**src/rtl/fft_peak_tracker.sv**
```systemverilog
// fft_peak_tracker: streaming peak detector for FFT magnitude frames.
// One bin arrives per valid beat. The strongest bin inside [LO_BIN, HI_BIN] with
// a magnitude at or above threshold wins, and its results are latched at frame end.
// A frame ends on in_last, or is force-closed when the beat count reaches MAX_BINS.
// Ports:
//   clock, reset          - system clock, synchronous active-high reset
//   in_valid/in_bin/in_mag/in_last - magnitude beat stream (no backpressure)
//   threshold             - minimum qualifying magnitude, sampled per beat
//   hold_en               - 1: decaying peak hold, 0: hold_amp follows max_amp
//   max_bin/max_amp/max_freq/peak_found - results of the last completed frame
//   frame_done/frame_err  - one-cycle pulses when the results update
//   hold_amp              - peak-hold amplitude
module fft_peak_tracker #(
  parameter int unsigned BIN_W       = 11,
  parameter int unsigned MAG_W       = 10,
  parameter int unsigned FREQ_W      = 13,
  parameter int unsigned MAX_BINS    = 1024,
  parameter int unsigned LO_BIN      = 1,
  parameter int unsigned HI_BIN      = 511,
  parameter int unsigned FREQ_MULT   = 8,
  parameter int unsigned DECAY_SHIFT = 3
) (
  input  logic              clock,
  input  logic              reset,
  input  logic              in_valid,
  input  logic [BIN_W-1:0]  in_bin,
  input  logic [MAG_W-1:0]  in_mag,
  input  logic              in_last,
  input  logic [MAG_W-1:0]  threshold,
  input  logic              hold_en,
  output logic [BIN_W-1:0]  max_bin,
  output logic [MAG_W-1:0]  max_amp,
  output logic [FREQ_W-1:0] max_freq,
  output logic              peak_found,
  output logic              frame_done,
  output logic              frame_err,
  output logic [MAG_W-1:0]  hold_amp
);

  localparam int unsigned CNT_W  = $clog2(MAX_BINS) + 1;
  localparam int unsigned MULT_W = $clog2(FREQ_MULT + 1);
  localparam int unsigned PROD_W = BIN_W + MULT_W;
  // One spare bit so the saturation compare is valid whichever of PROD_W/FREQ_W is wider
  localparam int unsigned CMP_W  = ((PROD_W > FREQ_W) ? PROD_W : FREQ_W) + 1;
  localparam logic [CMP_W-1:0] FREQ_SAT = {{(CMP_W - FREQ_W){1'b0}}, {FREQ_W{1'b1}}};

  typedef enum logic [1:0] {
    S_IDLE  = 2'd0,
    S_ACCUM = 2'd1,
    S_CLOSE = 2'd2
  } state_t;

  state_t r_state;
  state_t w_state_next;

  logic [CNT_W-1:0]  r_cnt;
  logic              r_cand_vld;
  logic [BIN_W-1:0]  r_cand_bin;
  logic [MAG_W-1:0]  r_cand_amp;

  logic              w_in_band;
  logic              w_qual;
  logic              w_take;
  logic              w_win_vld;
  logic [BIN_W-1:0]  w_win_bin;
  logic [MAG_W-1:0]  w_win_amp;
  logic [CNT_W-1:0]  w_cnt_inc;
  logic              w_cnt_full;
  logic              w_close;
  logic              w_force;
  logic [CMP_W-1:0]  w_prod;
  logic [FREQ_W-1:0] w_freq;
  logic [MAG_W-1:0]  w_decay;
  logic [MAG_W-1:0]  w_hold_next;

  // Beat qualification, candidate update and frame-close detection
  always_comb begin
    w_in_band  = 1'b0;
    w_qual     = 1'b0;
    w_take     = 1'b0;
    w_win_vld  = r_cand_vld;
    w_win_bin  = r_cand_bin;
    w_win_amp  = r_cand_amp;
    w_cnt_inc  = r_cnt + CNT_W'(1);
    w_cnt_full = 1'b0;
    w_close    = 1'b0;
    w_force    = 1'b0;

    w_in_band  = (in_bin >= BIN_W'(LO_BIN)) && (in_bin <= BIN_W'(HI_BIN));
    w_qual     = in_valid && w_in_band && (in_mag >= threshold);
    // Strict compare: ties keep the earliest qualifying beat
    w_take     = w_qual && (!r_cand_vld || (in_mag > r_cand_amp));
    w_win_vld  = r_cand_vld || w_qual;
    if (w_take) begin
      w_win_bin = in_bin;
      w_win_amp = in_mag;
    end
    w_cnt_full = (w_cnt_inc == CNT_W'(MAX_BINS));
    w_close    = in_valid && (in_last || w_cnt_full);
    w_force    = in_valid && !in_last && w_cnt_full;
  end

  // Saturated frequency and peak-hold update for the frame being closed
  always_comb begin
    w_prod      = '0;
    w_freq      = '0;
    w_decay     = '0;
    w_hold_next = '0;

    w_prod  = CMP_W'(w_win_bin) * CMP_W'(FREQ_MULT);
    w_freq  = (w_prod > FREQ_SAT) ? {FREQ_W{1'b1}} : w_prod[FREQ_W-1:0];
    w_decay = hold_amp - (hold_amp >> DECAY_SHIFT);
    if (hold_en && (w_decay > w_win_amp)) begin
      w_hold_next = w_decay;
    end else begin
      w_hold_next = w_win_amp;
    end
  end

  // Frame sequencing: a beat in the CLOSE cycle opens the next frame
  always_comb begin
    w_state_next = r_state;
    unique case (r_state)
      S_IDLE, S_CLOSE: begin
        if (w_close) begin
          w_state_next = S_CLOSE;
        end else if (in_valid) begin
          w_state_next = S_ACCUM;
        end else begin
          w_state_next = S_IDLE;
        end
      end
      S_ACCUM: begin
        if (w_close) begin
          w_state_next = S_CLOSE;
        end
      end
      default: w_state_next = S_IDLE;
    endcase
  end

  // State register
  always_ff @(posedge clock) begin
    if (reset) begin
      r_state <= S_IDLE;
    end else begin
      r_state <= w_state_next;
    end
  end

  // Accumulator, beat counter and result registers
  always_ff @(posedge clock) begin
    if (reset) begin
      r_cnt      <= '0;
      r_cand_vld <= 1'b0;
      r_cand_bin <= '0;
      r_cand_amp <= '0;
      max_bin    <= '0;
      max_amp    <= '0;
      max_freq   <= '0;
      peak_found <= 1'b0;
      frame_done <= 1'b0;
      frame_err  <= 1'b0;
      hold_amp   <= '0;
    end else begin
      frame_done <= w_close;
      frame_err  <= w_force;
      if (w_close) begin
        max_bin    <= w_win_bin;
        max_amp    <= w_win_amp;
        max_freq   <= w_freq;
        peak_found <= w_win_vld;
        hold_amp   <= w_hold_next;
        r_cnt      <= '0;
        r_cand_vld <= 1'b0;
        r_cand_bin <= '0;
        r_cand_amp <= '0;
      end else if (in_valid) begin
        r_cnt      <= w_cnt_inc;
        r_cand_vld <= w_win_vld;
        r_cand_bin <= w_win_bin;
        r_cand_amp <= w_win_amp;
      end
    end
  end

endmodule

```
**config.mk**
```make
export PLATFORM = ihp-sg13g2
export DESIGN_NAME = fft_peak_tracker
export DESIGN_NICKNAME = d
export VERILOG_FILES = /design/src/rtl/fft_peak_tracker.sv
export SDC_FILE = /design/constraint.sdc
export NUM_CORES = 1
export LEC_CHECK = 0
export BUFFER_PORTS_ARGS = -buffer_cell sg13g2_buf_2
export CAP_MARGIN = 20
export CORE_ASPECT_RATIO = 1.4
export CORE_MARGIN = 20
export CORE_UTILIZATION = 55
export CTS_BUF_LIST = sg13g2_buf_4 sg13g2_buf_8
export CTS_CLUSTER_DIAMETER = 40
export CTS_CLUSTER_SIZE = 6
export DETAILED_ROUTE_END_ITERATION = 8
export PLACE_DENSITY_LB_ADDON = 0.1
export SYNTH_ARGS = -nofsm -noshare
export SYNTH_HDL_FRONTEND = slang
export SYNTH_SLANG_ARGS = --single-unit
```
**constraint.sdc**
```tcl
create_clock -name clock -period 2.8 [get_ports clock]
set_input_delay 0.14 -clock clock [delete_from_list [all_inputs] [get_ports clock]]
set_output_delay 0.14 -clock clock [all_outputs]
set_load 0.05 [all_outputs]
```
# Yosys cells after proc, flatten, opt, wreduce, memory -nomap -nowiden
# Index checks and enable logic that the tools add are counted.
word_totals:
  elab_cells: 38
  ff_bits: 80
  input_bits: 36
  output_inout_bits: 47
classes:
  magnitude_cmp: 6
  n_eq_ne: 1
  n_addsub: 2
  n_mux: 4
  n_reduce_logical: 14
op_table:
  columns: ["cell", "n"]
  rows:
  - ["$gt 10x10->1", 2]
  - ["$mux 10", 2]
  - ["$gt 14x13->1 const B", 1]
  - ["$mux 13", 1]
  - ["$add 11x1->11 const B", 1]
  - ["$eq 11x11->1 const B", 1]
  - ["$ge 11x1->1 const B", 1]
  - ["$le 11x9->1 const B", 1]
  - ["$mux 11", 1]
  - ["$ge 10x10->1", 1]
  - ["$sub 10x7->10", 1]
  - ["$logic_and 1x1->1", 8]
  - ["$logic_or 1x1->1", 3]
  - ["$logic_not 1->1", 2]
  - ["$reduce_or 2->1", 1]

# Logic depth before layout (Yosys ltp)
# Gate-level depths: netlist (run 1).
depth:
  ltp_word: 9
  ltp_mapped: 16
  ltp_nobuf: 12

# Worst setup path after synthesis (run 1)
# OpenSTA, ideal clock, no wires.
synth_timing:
  path_kind: "register to register"
  start: "reg hold_amp[3]"
  end: "reg hold_amp[1]"
  synth_period_minus_slack_ns: 2.288
  path_stages_with_launch: 15
  arrival_time_ns: 2.160
  path_slack_ns: 0.512
  setup_time_ns: 0.128
  n_path_buf: 3
  t_required_ns: 2.672
  path_cell_list: "dfrbpq_1 > buf_8 > nor2b_2 > a221oi_1 > buf_4 > o21ai_1 > nand3b_1 > xnor2_1 > xnor2_1 > or4_1 > a221oi_1 > o21ai_1 > buf_4 > mux2_1 > o21ai_1"
synth_between:
  elab_chain_len: 4
synth_rtl:
  columns: ["item", "line_no", "source"]
  rows:
  - ["start: declaration", "37", "output logic [MAG_W-1:0] hold_amp"]
  - ["start signal: assignment", "173", "hold_amp <= w_hold_next;"]
  - ["$sub 10x7->10 (*)", "112", "w_decay = hold_amp - (hold_amp >> DECAY_SHIFT);"]
  - ["$gt 10x10->1", "113", "if (hold_en && (w_decay > w_win_amp)) begin"]
  - ["$logic_and 1x1->1", "113", null]
  - ["$mux 10 (*)", "113", null]
# Every way passes the cells marked *; elsewhere a longest branch is shown, timed or not.
# A chain may end at the register's enable or synchronous reset.

# Worst setup path in the final report (run 1)
layout_timing:
  start: "reg hold_amp[1]"
  end: "reg hold_amp[2]"
# Same word-level chain as after synthesis.

==> out/metrics.csv, run 1 <==
stage,metric,value,unit
clock_tree,path_clk_slew,30,ps
die,initial_core_util,0.5646,
drt,drt_pass1_iterations,4,
clock_tree,cts_setup_buffers,0,
place,globalplace.congestion,0.5304,
worst_hold_path,min_path_cells,2,
logic_synthesis,synthTopCellsByArea,"dfrbpq_1 44%, nor2_1 7.7%, mux2_1 5.6%, o21ai_1 3.4%, xor2_1 3.3%",
drt,routed_wl,17830,um
logic_synthesis,synth_top_area_frac,0.4445,
setup_path,cp-start-kind,flip-flop,
worst_hold_path,hp-start,reset,
clock_tree,cts_max_level,4,
setup_path,r2r_start,hold_amp[1],
grt,grt_max_degree,17,
power_and_ir_drop,p_comb_frac,0.137,
place,dp_hpwl,14380,um
timing,final.setup.tns,0,ps
die,io-pin-count,83,
grt,grt_pass1_wl,28310,um
grt,antenna_found_initial,0,
timing,finalCriticalPeriod,2513,ps
clock_tree,cts_tree,done,
drt,dr_wl_metal4,913,um
die,dieArea,27110,um2
drt,ant_nets,0,
setup_path,worstPathMaxFanout,6,
timing,finalSetupViolCount,0,
drt,wl_per_cell,24.36,um
die,tap_cells,0,
logic_synthesis,ys.flop_type,dfrbpq_1,
timing,skew,6.917,ps
timing,worst_slew_pin_slew,429.6,ps
clock_tree,ctsRootBufferMaster,buf_8,
cells_and_area,seq_area,3772,um2
logic_synthesis,synth_warnings,1,
setup_path,crit_start,hold_amp[1],
power_and_ir_drop,p_switching,523.3,uW
outcome,outcome,finished with violations,
timing,drv_fanout,1,
power_and_ir_drop,p_seq_frac,0.585,
timing,fin_crit_sh,0.8973,
cells_and_area,layout.nets,767,
clock_tree,ctsHoldBuffers,0,
die,die_w,145.0,um
clock_tree,cts_resized,0,
timing,relSlewSlack,0.8286,
logic_synthesis,yosys.area.top_type,dfrbpq_1,
drt,metal3_length,6394,um
drt,wl_metal2,10500,um
logic_synthesis,ys_seq_area_frac,0.4445,
logic_synthesis,synth_common_cells,"90 x nor2_1, 77 x dfrbpq_1, 32 x nand2_1, 32 x o21ai_1",
place,place_area,9667,um2
timing,drv_slew,0,
power_and_ir_drop,p_int,2111,uW
logic_synthesis,postSynthAreaPerCell,15.13,um2
job,drv_cap,0,
power_and_ir_drop,p_leak,0.3538,uW
drt,viasPerCell,5.876,
clock_tree,cts.sinks,77,
cells_and_area,area_growth,18.84,%
place,portBuffers,82,
power_and_ir_drop,finalPower,2634,uW
setup_path,endpoint_kind,flip-flop,
power_and_ir_drop,p_per_area,261.2,nW/um2
logic_synthesis,yosysMostFrequentCell,nor2_1,
cells_and_area,multi_input_area,4209,um2
worst_hold_path,hold_path_class,in2reg,
die,die_h,187.0,um
clock_tree,cts_buffers,17,
clock_tree,cts.path.max_buffers,2,
cells_and_area,stdcell_area,10080,um2
drt,post-route-drc-count,0,
setup_path,arrival,2610,ps
grt,gr-total-overflow,0,
cells_and_area,layout-drive-gt1-share,0.1421,
power_and_ir_drop,p_sw_frac,0.1986,
setup_path,rr_worst_depth,13,
power_and_ir_drop,p_clk_frac,0.278,
logic_synthesis,synthCells,561,
clock_tree,clk_latency,230,ps
timing,hold_viol_final,0,
grt,grt_pass1_vias,4284,
outcome,violations,fanout limit,
cells_and_area,n_fill_cell,771,
timing,fmax,0.3980,GHz
drt,via_count,4301,
setup_path,worst_ep_required_time,2890,ps
die,core,15030,um2
logic_synthesis,synth-seq-cells,77,
timing,rsz0062_at_grt,no,
logic_synthesis,netlist_area,8486,um2
grt,grtUsageTotal,0.09318,
cells_and_area,diodes,0,
setup_path,crit_type,reg2reg,
drt,drtIter0Drc,300,
power_and_ir_drop,vdd_ir_drop_max,0.003234,V
logic_synthesis,ys_types,34,
die,row_count,38,
[layer usage]
layer | vias up | track usage | part of all wire
Metal2 | 1939 | 0.2775 | 0.59
Metal1 | 2203 | - | -
Metal5 | - | 0 | 0.0011
Metal3 | 156 | 0.1155 | 0.36
Metal4 | 3 | 0.004071 | 0.051
[registers in the layout, summed over array words and instances, names as in the netlist]
name        cells
r_cnt          11
max_freq       11
hold_amp       10
peak_found      1
max_amp        10
frame_err       1
r_cand_vld      1
r_cand_bin     11
max_bin        10
r_cand_amp     10
frame_done      1
[final cells by class]
cell class | count | share of cell area
Multi-Input combinational cell | 417 | 0.4174
Clock buffer | 17 | 0.03976
Inverter | 25 | 0.01349
Clock inverter | 3 | 0.001619
Sequential cell | 77 | 0.3741
Tie cell | 77 | 0.05542
Timing Repair Buffer | 116 | 0.09824
[kinds of logic after synthesis]
family / Yosys count / synth area share
and+or+nand+nor: 273 / 0.2795
AOI/OAI and AO/OA: 81 / 0.09705
DFF: 77 / 0.4445
buffers and inverters: 66 / 0.05859
xor gates and xnor gates: 36 / 0.06158
muxes: 27 / 0.05794
other: 1 / 0.0008553
[worst max-delay path, cell delays in order, from the launching register on]
cell and delay (ps):
dfrbpq_1 250, nand2b_1 100, a221oi_1 350, nor2_1 150
nor2_1 90, o21ai_1 80, xnor2_1 260, xnor2_1 160
or4_1 210, a221oi_1 210, o21ai_1 100, buf_1 160
mux2_1 170, o21ai_1 90
[through the flow]
stage,cells,util,setup slack (ps),hold slack [ps]
after floorplan,637,-,512.2,256.5
after global placement,712,0.6432,289.3,271.1
after global routing,732,0.6709,68.75,89.32
after detailed placement,712,0.6432,169.5,277.6
final,732,0.6709,287.4,104.3
after CTS,732,0.6709,331.1,87.19
[power by group through the flow]
| stage | clock, uW | combinational, uW | sequential, uW |
|---|---|---|---|
| after floorplan | 0 | 232 | 1580 |
| after global placement | 0 | 344 | 1550 |
| after detailed placement | 0 | 354 | 1550 |
| after CTS | 747 | 357 | 1540 |
| after global routing | 785 | 394 | 1540 |
| final | 734 | 361 | 1540 |
[final timing paths]
kind	slack [ps]	endpoint
worst min register to register	280	r_cnt[10]
worst min-delay path	100	max_bin[1]
worst max-delay path	290	hold_amp[2]
worst max register to register	290	hold_amp[2]
[cell usage in the layout, fill, tap and decap left out, types with 3 or more instances in the layout]
cell	synthesis	final
nor2_1	90	90
buf_2	6	82
dfrbpq_1	77	77
tiehi	1	77
buf_1	29	34
nand2_1	32	32
o21ai_1	32	32
nor3_1	29	29
nand2b_1	28	28
inv_1	25	28
a21oi_1	27	27
mux2_1	26	26
nor2b_1	19	19
xor2_1	19	19
and2_1	19	19
nand3_1	18	18
xnor2_1	17	17
buf_8	1	17
a221oi_1	10	10
or3_1	10	10
nor4_1	7	7
a22oi_1	6	6
or2_1	6	6
nand4_1	5	5
a21o_1	5	5
and3_1	3	3
No activity file was read; power rests on OpenSTA's default activity.
==> inputs of run 2 (changes only) <==
- CORE_UTILIZATION: 55 -> 59
- MAX_ROUTING_LAYER: not set -> Metal4
==> out/metrics.csv, run 2 (same netlist as run 1, synthesis figures left out) <==
stage,metric,value,unit
timing,rsz0062_at_grt,no,
drt,viasPerCell,5.812,
setup_path,arrival,2770,ps
grt,grt_max_degree,17,
grt,antenna_found_initial,0,
clock_tree,path_clk_slew,30,ps
timing,skew,4.070,ps
clock_tree,clk_latency,340,ps
outcome,outcome,finished with violations,
setup_path,endpoint_kind,flip-flop,
timing,drv_fanout,1,
setup_path,r2r_start,hold_amp[4],
setup_path,crit_type,reg2reg,
timing,drv_slew,0,
timing,hold_viol_final,0,
die,core,13720,um2
drt,routed.top_layer,Metal4,
drt,ant_nets,0,
die,tap_cells,0,
power_and_ir_drop,p_clk_frac,0.274,
clock_tree,ctsRootBufferMaster,buf_4,
power_and_ir_drop,vdd_ir_drop_max,0.002573,V
timing,relSlewSlack,0.8253,
setup_path,worstPathMaxFanout,8,
die,die_h,181.9,um
clock_tree,cts_max_level,4,
cells_and_area,n_fill_cell,676,
die,dieArea,25710,um2
setup_path,worst_ep_required_time,3010,ps
drt,wl_metal2,10210,um
cells_and_area,layout-drive-gt1-share,0.1446,
drt,drtIter0Drc,320,
place,detailedPlace.worstSlack,-14.05,ps
cells_and_area,layout.nets,775,
timing,finalCriticalPeriod,2564,ps
job,drv_cap,0,
cells_and_area,area_growth,19.76,%
outcome,violations,fanout limit,
clock_tree,cts.path.max_buffers,2,
clock_tree,cts_resized,0,
drt,via_count,4301,
power_and_ir_drop,p_comb_frac,0.140,
power_and_ir_drop,p_switching,519.6,uW
worst_hold_path,hold_path_class,in2reg,
setup_path,rr_worst_depth,15,
drt,dr_wl_metal4,1218,um
cells_and_area,final_common_cell,nor2_1,
setup_path,r2r-end,hold_amp[4],
timing,fmax,0.3901,GHz
drt,metal3_length,6143,um
worst_hold_path,holdPathEnd,frame_err,
cells_and_area,utilization,0.7409,
drt,routed_wl,17570,um
drt,drt_pass1_iterations,4,
clock_tree,cts_tree,done,
power_and_ir_drop,p_leak,0.2694,uW
grt,grt_pass1_wl,28270,um
power_and_ir_drop,p_seq_frac,0.586,
drt,post-route-drc-count,0,
worst_hold_path,hp-start,in_valid,
cells_and_area,mostFrequentLayoutCells,"90 x nor2_1, 84 x buf_2, 77 x dfrbpq_1, 77 x tiehi, 37 x buf_1",
grt,grt_pass1_vias,4290,
timing,worst_slew_pin_slew,438.0,ps
power_and_ir_drop,p_per_area,258.3,nW/um2
drt,wl_per_cell,23.74,um
clock_tree,cts_buffers,17,
cells_and_area,diodes,0,
clock_tree,cts.sinks,77,
timing,setup_ws,236.4,ps
place,portBuffers,82,
setup_path,worst-r2r-setup-slack,240,ps
die,initial_core_util,0.6187,
grt,grtUsageTotal,0.1351,
die,die_w,141.4,um
power_and_ir_drop,p_sw_frac,0.1979,
cells_and_area,reg_top3,"max_freq x11, r_cand_bin x11, r_cnt x11",
power_and_ir_drop,p_int,2105,uW
place,globalplace.congestion,0.6494,
place,dp_hpwl,14220,um
die,io-pin-count,83,
die,row_count,36,
worst_hold_path,min_path_cells,2,
setup_path,cp-start-kind,flip-flop,
timing,finalSetupViolCount,0,
timing,fin_crit_sh,0.9156,
grt,gr-total-overflow,0,
==> run 2: cell count changes in the layout (fill, tap and decap cells not counted), sizes merged <==
cell and delta:
buf +6, dlygate4sd3 +2
==> run 2: power groups by stage <==
stage | combinational, uW | sequential, uW | clock [uW]
after CTS | 361 | 1540 | 732
after global placement | 346 | 1550 | 0
after global routing | 402 | 1540 | 773
after floorplan | 232 | 1580 | 0
final | 367 | 1540 | 719
after detailed placement | 356 | 1550 | 0
==> run 2: layout make-up <==
class	instances	area (um2)	share of cell area
clock inverter	3	16.33	0.001607
tie	77	558.8	0.05499
clock buffer	17	391.9	0.03856
sequential	77	3772	0.3712
timing repair buffer	124	1078	0.1061
inverter	25	136.1	0.01339
multi-input combinational	417	4209	0.4142
==> run 2: per-layer routing <==
metal,vias up,GRT usage
Metal1,2218,-
Metal3,179,0.1186
Metal4,0,0.008763
Metal5,-,-
Metal2,1904,0.2825
==> run 2: critical path, stage by stage (launching register included) <==
cell	delay (ps)
dfrbpq_1	230
nand2b_1	120
a221oi_1	330
nor2_1	140
xnor2_1	120
buf_2	110
buf_1	80
o21ai_1	120
a21oi_1	80
mux2_1	130
or4_1	160
a221oi_1	220
o21ai_1	230
buf_4	160
mux2_1	130
o21ai_1	80
==> run 2: metrics by stage <==
| step | instances | hold slack, ps | setup TNS, ps | instance area [um2] | total power, uW |
|---|---|---|---|---|---|
| finish | 740 | 14.87 | 0 | 10160 | 2625 |
| global route | 740 | 3.460 | 0 | 10160 | 2714 |
| CTS | 734 | 0.9833 | 0 | 10120 | 2632 |
| detailed placement | 712 | 274.0 | -21.41 | 9674 | 1910 |
| global placement | 712 | 269.4 | 0 | 9674 | 1898 |
| floorplan | 637 | 256.5 | 0 | 9038 | 1816 |
==> run 2: worst max path at each step <==
stage / startpoint / endpoint / slack (ps) / cells after the start
finish: hold_amp[4] / hold_amp[4] / 240 / 15
global route: hold_amp[4] / hold_amp[2] / 70 / 15
CTS: r_cand_amp[7] / hold_amp[4] / 90 / 12
detailed placement: in_mag[9] / hold_amp[4] / -10 / 14
global placement: in_mag[9] / hold_amp[1] / 200 / 14
floorplan: hold_amp[3] / hold_amp[1] / 510 / 14
==> run 2: what timing repair did <==
item / 4_1_cts / 5_1_grt
setup buffers: 0 / 6
endpoints found under the setup margin: 0 / 6
hold buffers: 2 / 0
endpoints found under the hold margin: 2 / 0
==> inputs of run 3 (changes only) <==
- PLACE_DENSITY: not set -> 0.95
- PLACE_DENSITY_LB_ADDON: 0.1 -> not set
==> out/metrics.csv, run 3 (same netlist as run 1, synthesis figures left out) <==
stage,metric,value,unit
power_and_ir_drop,p_leak,0.2844,uW
place,dp_hpwl,14310,um
die,die_w,141.4,um
clock_tree,path_clk_slew,30,ps
drt,via_count,4454,
timing,fmax,0.3860,GHz
clock_tree,ctsRootBufferMaster,buf_4,
grt,metal2_usage,0.2768,
cells_and_area,reg_top3,"max_freq x11, r_cand_bin x11, r_cnt x11",
clock_tree,cts.sinks,77,
setup_path,worst_ep_required_time,3000,ps
clock_tree,cts_max_level,4,
cells_and_area,diodes,0,
die,io-pin-count,83,
drt,post-route-drc-count,0,
clock_tree,clk_latency,340,ps
drt,drtIter0Drc,336,
grt,grt_pass1_wl,27780,um
place,portBuffers,82,
job,drv_cap,0,
timing,finalSetupViolCount,0,
die,tap_cells,0,
timing,hold_ws,64.07,ps
timing,drv_slew,0,
grt,gr-usage-metal3,0.1196,
setup_path,max_stage_delay,240,ps
drt,viasPerCell,6.052,
setup_path,endpoint_kind,flip-flop,
drt,ant_nets,0,
clock_tree,cts_resized,0,
timing,skew,6.513,ps
clock_tree,cts.path.max_buffers,2,
cells_and_area,final_common_cell,nor2_1,
setup_path,rr_worst_depth,16,
outcome,outcome,finished with violations,
die,row_count,36,
timing,fin_crit_sh,0.9253,
clock_tree,cts_buffers,17,
die,initial_core_util,0.6187,
worst_hold_path,hold_path_class,in2reg,
timing,hold_viol_final,0,
die,core,13720,um2
timing,finalCriticalPeriod,2591,ps
cells_and_area,area_growth,19.41,%
setup_path,arrival,2790,ps
drt,drt_pass1_iterations,5,
setup_path,critical_path_buf_inv_count,4,
power_and_ir_drop,p_per_area,259.2,nW/um2
setup_path,cpLargestDelayFamily,compound AO/OA/AOI/OAI gates,
timing,worst_slew_pin_slew,421.6,ps
drt,wl_per_cell,24.42,um
drt,routed_wl,17970,um
place,globalplace.congestion,0.6739,
setup_path,r2r-end,hold_amp[4],
setup_path,crit_chain,"nor2b_1, a221oi_1, a21oi_1, o21ai_1, a221oi_1, buf_2, buf_1, buf_1, mux2_1, a22oi_1, and3_1, nor3_1, o21ai_1, buf_1, mux2_1, o21ai_1",
place,place_area,9660,um2
setup_path,crit_path_end,hold_amp[4],
grt,grtUsageTotal,0.1330,
setup_path,slowest_stage,dfrbpq_1,
grt,top_usage_layer,Metal2,
cells_and_area,layout-drive-gt1-share,0.1427,
setup_path,crit_type,reg2reg,
outcome,violations,fanout limit,
cells_and_area,fin_cells,736,
setup_path,worst-r2r-setup-slack,210,ps
cells_and_area,mostFrequentLayoutCells,"90 x nor2_1, 83 x buf_2, 77 x dfrbpq_1, 77 x tiehi, 34 x buf_1",
cells_and_area,n_fill_cell,612,
power_and_ir_drop,vdd_ir_drop_max,0.003574,V
setup_path,r2r_start,r_cand_amp[1],
grt,use_metal4,0.006438,
cells_and_area,utilization,0.7388,
setup_path,worstPathMaxFanout,7,
die,dieArea,25710,um2
grt,antenna_found_initial,0,
cells_and_area,stdcell_area,10130,um2
grt,grt_max_degree,17,
die,die_h,181.9,um
timing,relSlewSlack,0.8319,
setup_path,cp-start-kind,flip-flop,
setup_path,crit_start,r_cand_amp[1],
clock_tree,cts_tree,done,
power_and_ir_drop,finalPower,2627,uW
grt,grt_pass1_vias,4259,
setup_path,worstSetupPathDepth,16,
cells_and_area,layout.nets,771,
grt,gr-total-overflow,0,
timing,drv_fanout,1,
place,dp_cells,711,
[run 3: power breakdown]
| part | switching, uW | internal, uW |
|---|---|---|
| Clock | 288 | 434 |
| Combinational | 223 | 144 |
| Sequential | 14.6 | 1520 |
[run 3: worst min-delay path by stage]
stage	from	to	slack (ps)	depth (start not counted)
2_1_floorplan	r_cnt[10]	r_cnt[10]	260	1
3_3_place_gp	r_cnt[10]	r_cnt[10]	270	1
3_5_place_dp	r_cnt[10]	r_cnt[10]	280	1
4_1_cts	in_valid	frame_err	0.3	2
5_1_grt	hold_en	hold_amp[9]	60	3
6_report	hold_en	hold_amp[9]	60	3
[run 3: what timing repair did]
action | in CTS | in global routing
hold endpoints to repair | 4 | 1
setup buffers | 0 | 2
setup endpoints to repair | 0 | 5
hold buffers | 2 | 1
[run 3: metrics by stage]
step           setup TNS, ps  setup WS, ps
6_report                   0         209.1
5_1_grt               -10.41        -10.41
4_1_cts                    0         197.8
3_5_place_dp               0         78.22
3_3_place_gp               0         258.1
2_1_floorplan              0         512.2
[run 3: layout make-up]
class | instances | area (um2) | area share
inverters | 25 | 136.1 | 0.01343
clock inverters | 3 | 16.33 | 0.001611
flip-flops and latches | 77 | 3772 | 0.3722
repair buffers | 120 | 1049 | 0.1035
tie cells | 77 | 558.8 | 0.05515
clock buffers | 17 | 391.9 | 0.03868
multi-input cells | 417 | 4209 | 0.4154
[run 3: worst register-to-register path: stages, from the launching register on]
cell and delay, ps:
dfrbpq_1 240, nor2b_1 90, a221oi_1 100, a21oi_1 100, o21ai_1 80, a221oi_1 230, buf_2 160, buf_1 160
buf_1 210, mux2_1 230, a22oi_1 90, and3_1 160, nor3_1 50, o21ai_1 50, buf_1 200, mux2_1 200
o21ai_1 100
[run 3: metal layers]
metal / routed length [um] / share of wire
Metal3: 6439 / 0.36
Metal2: 10270 / 0.57
Metal5: 0 / 0
Metal4: 1259 / 0.070
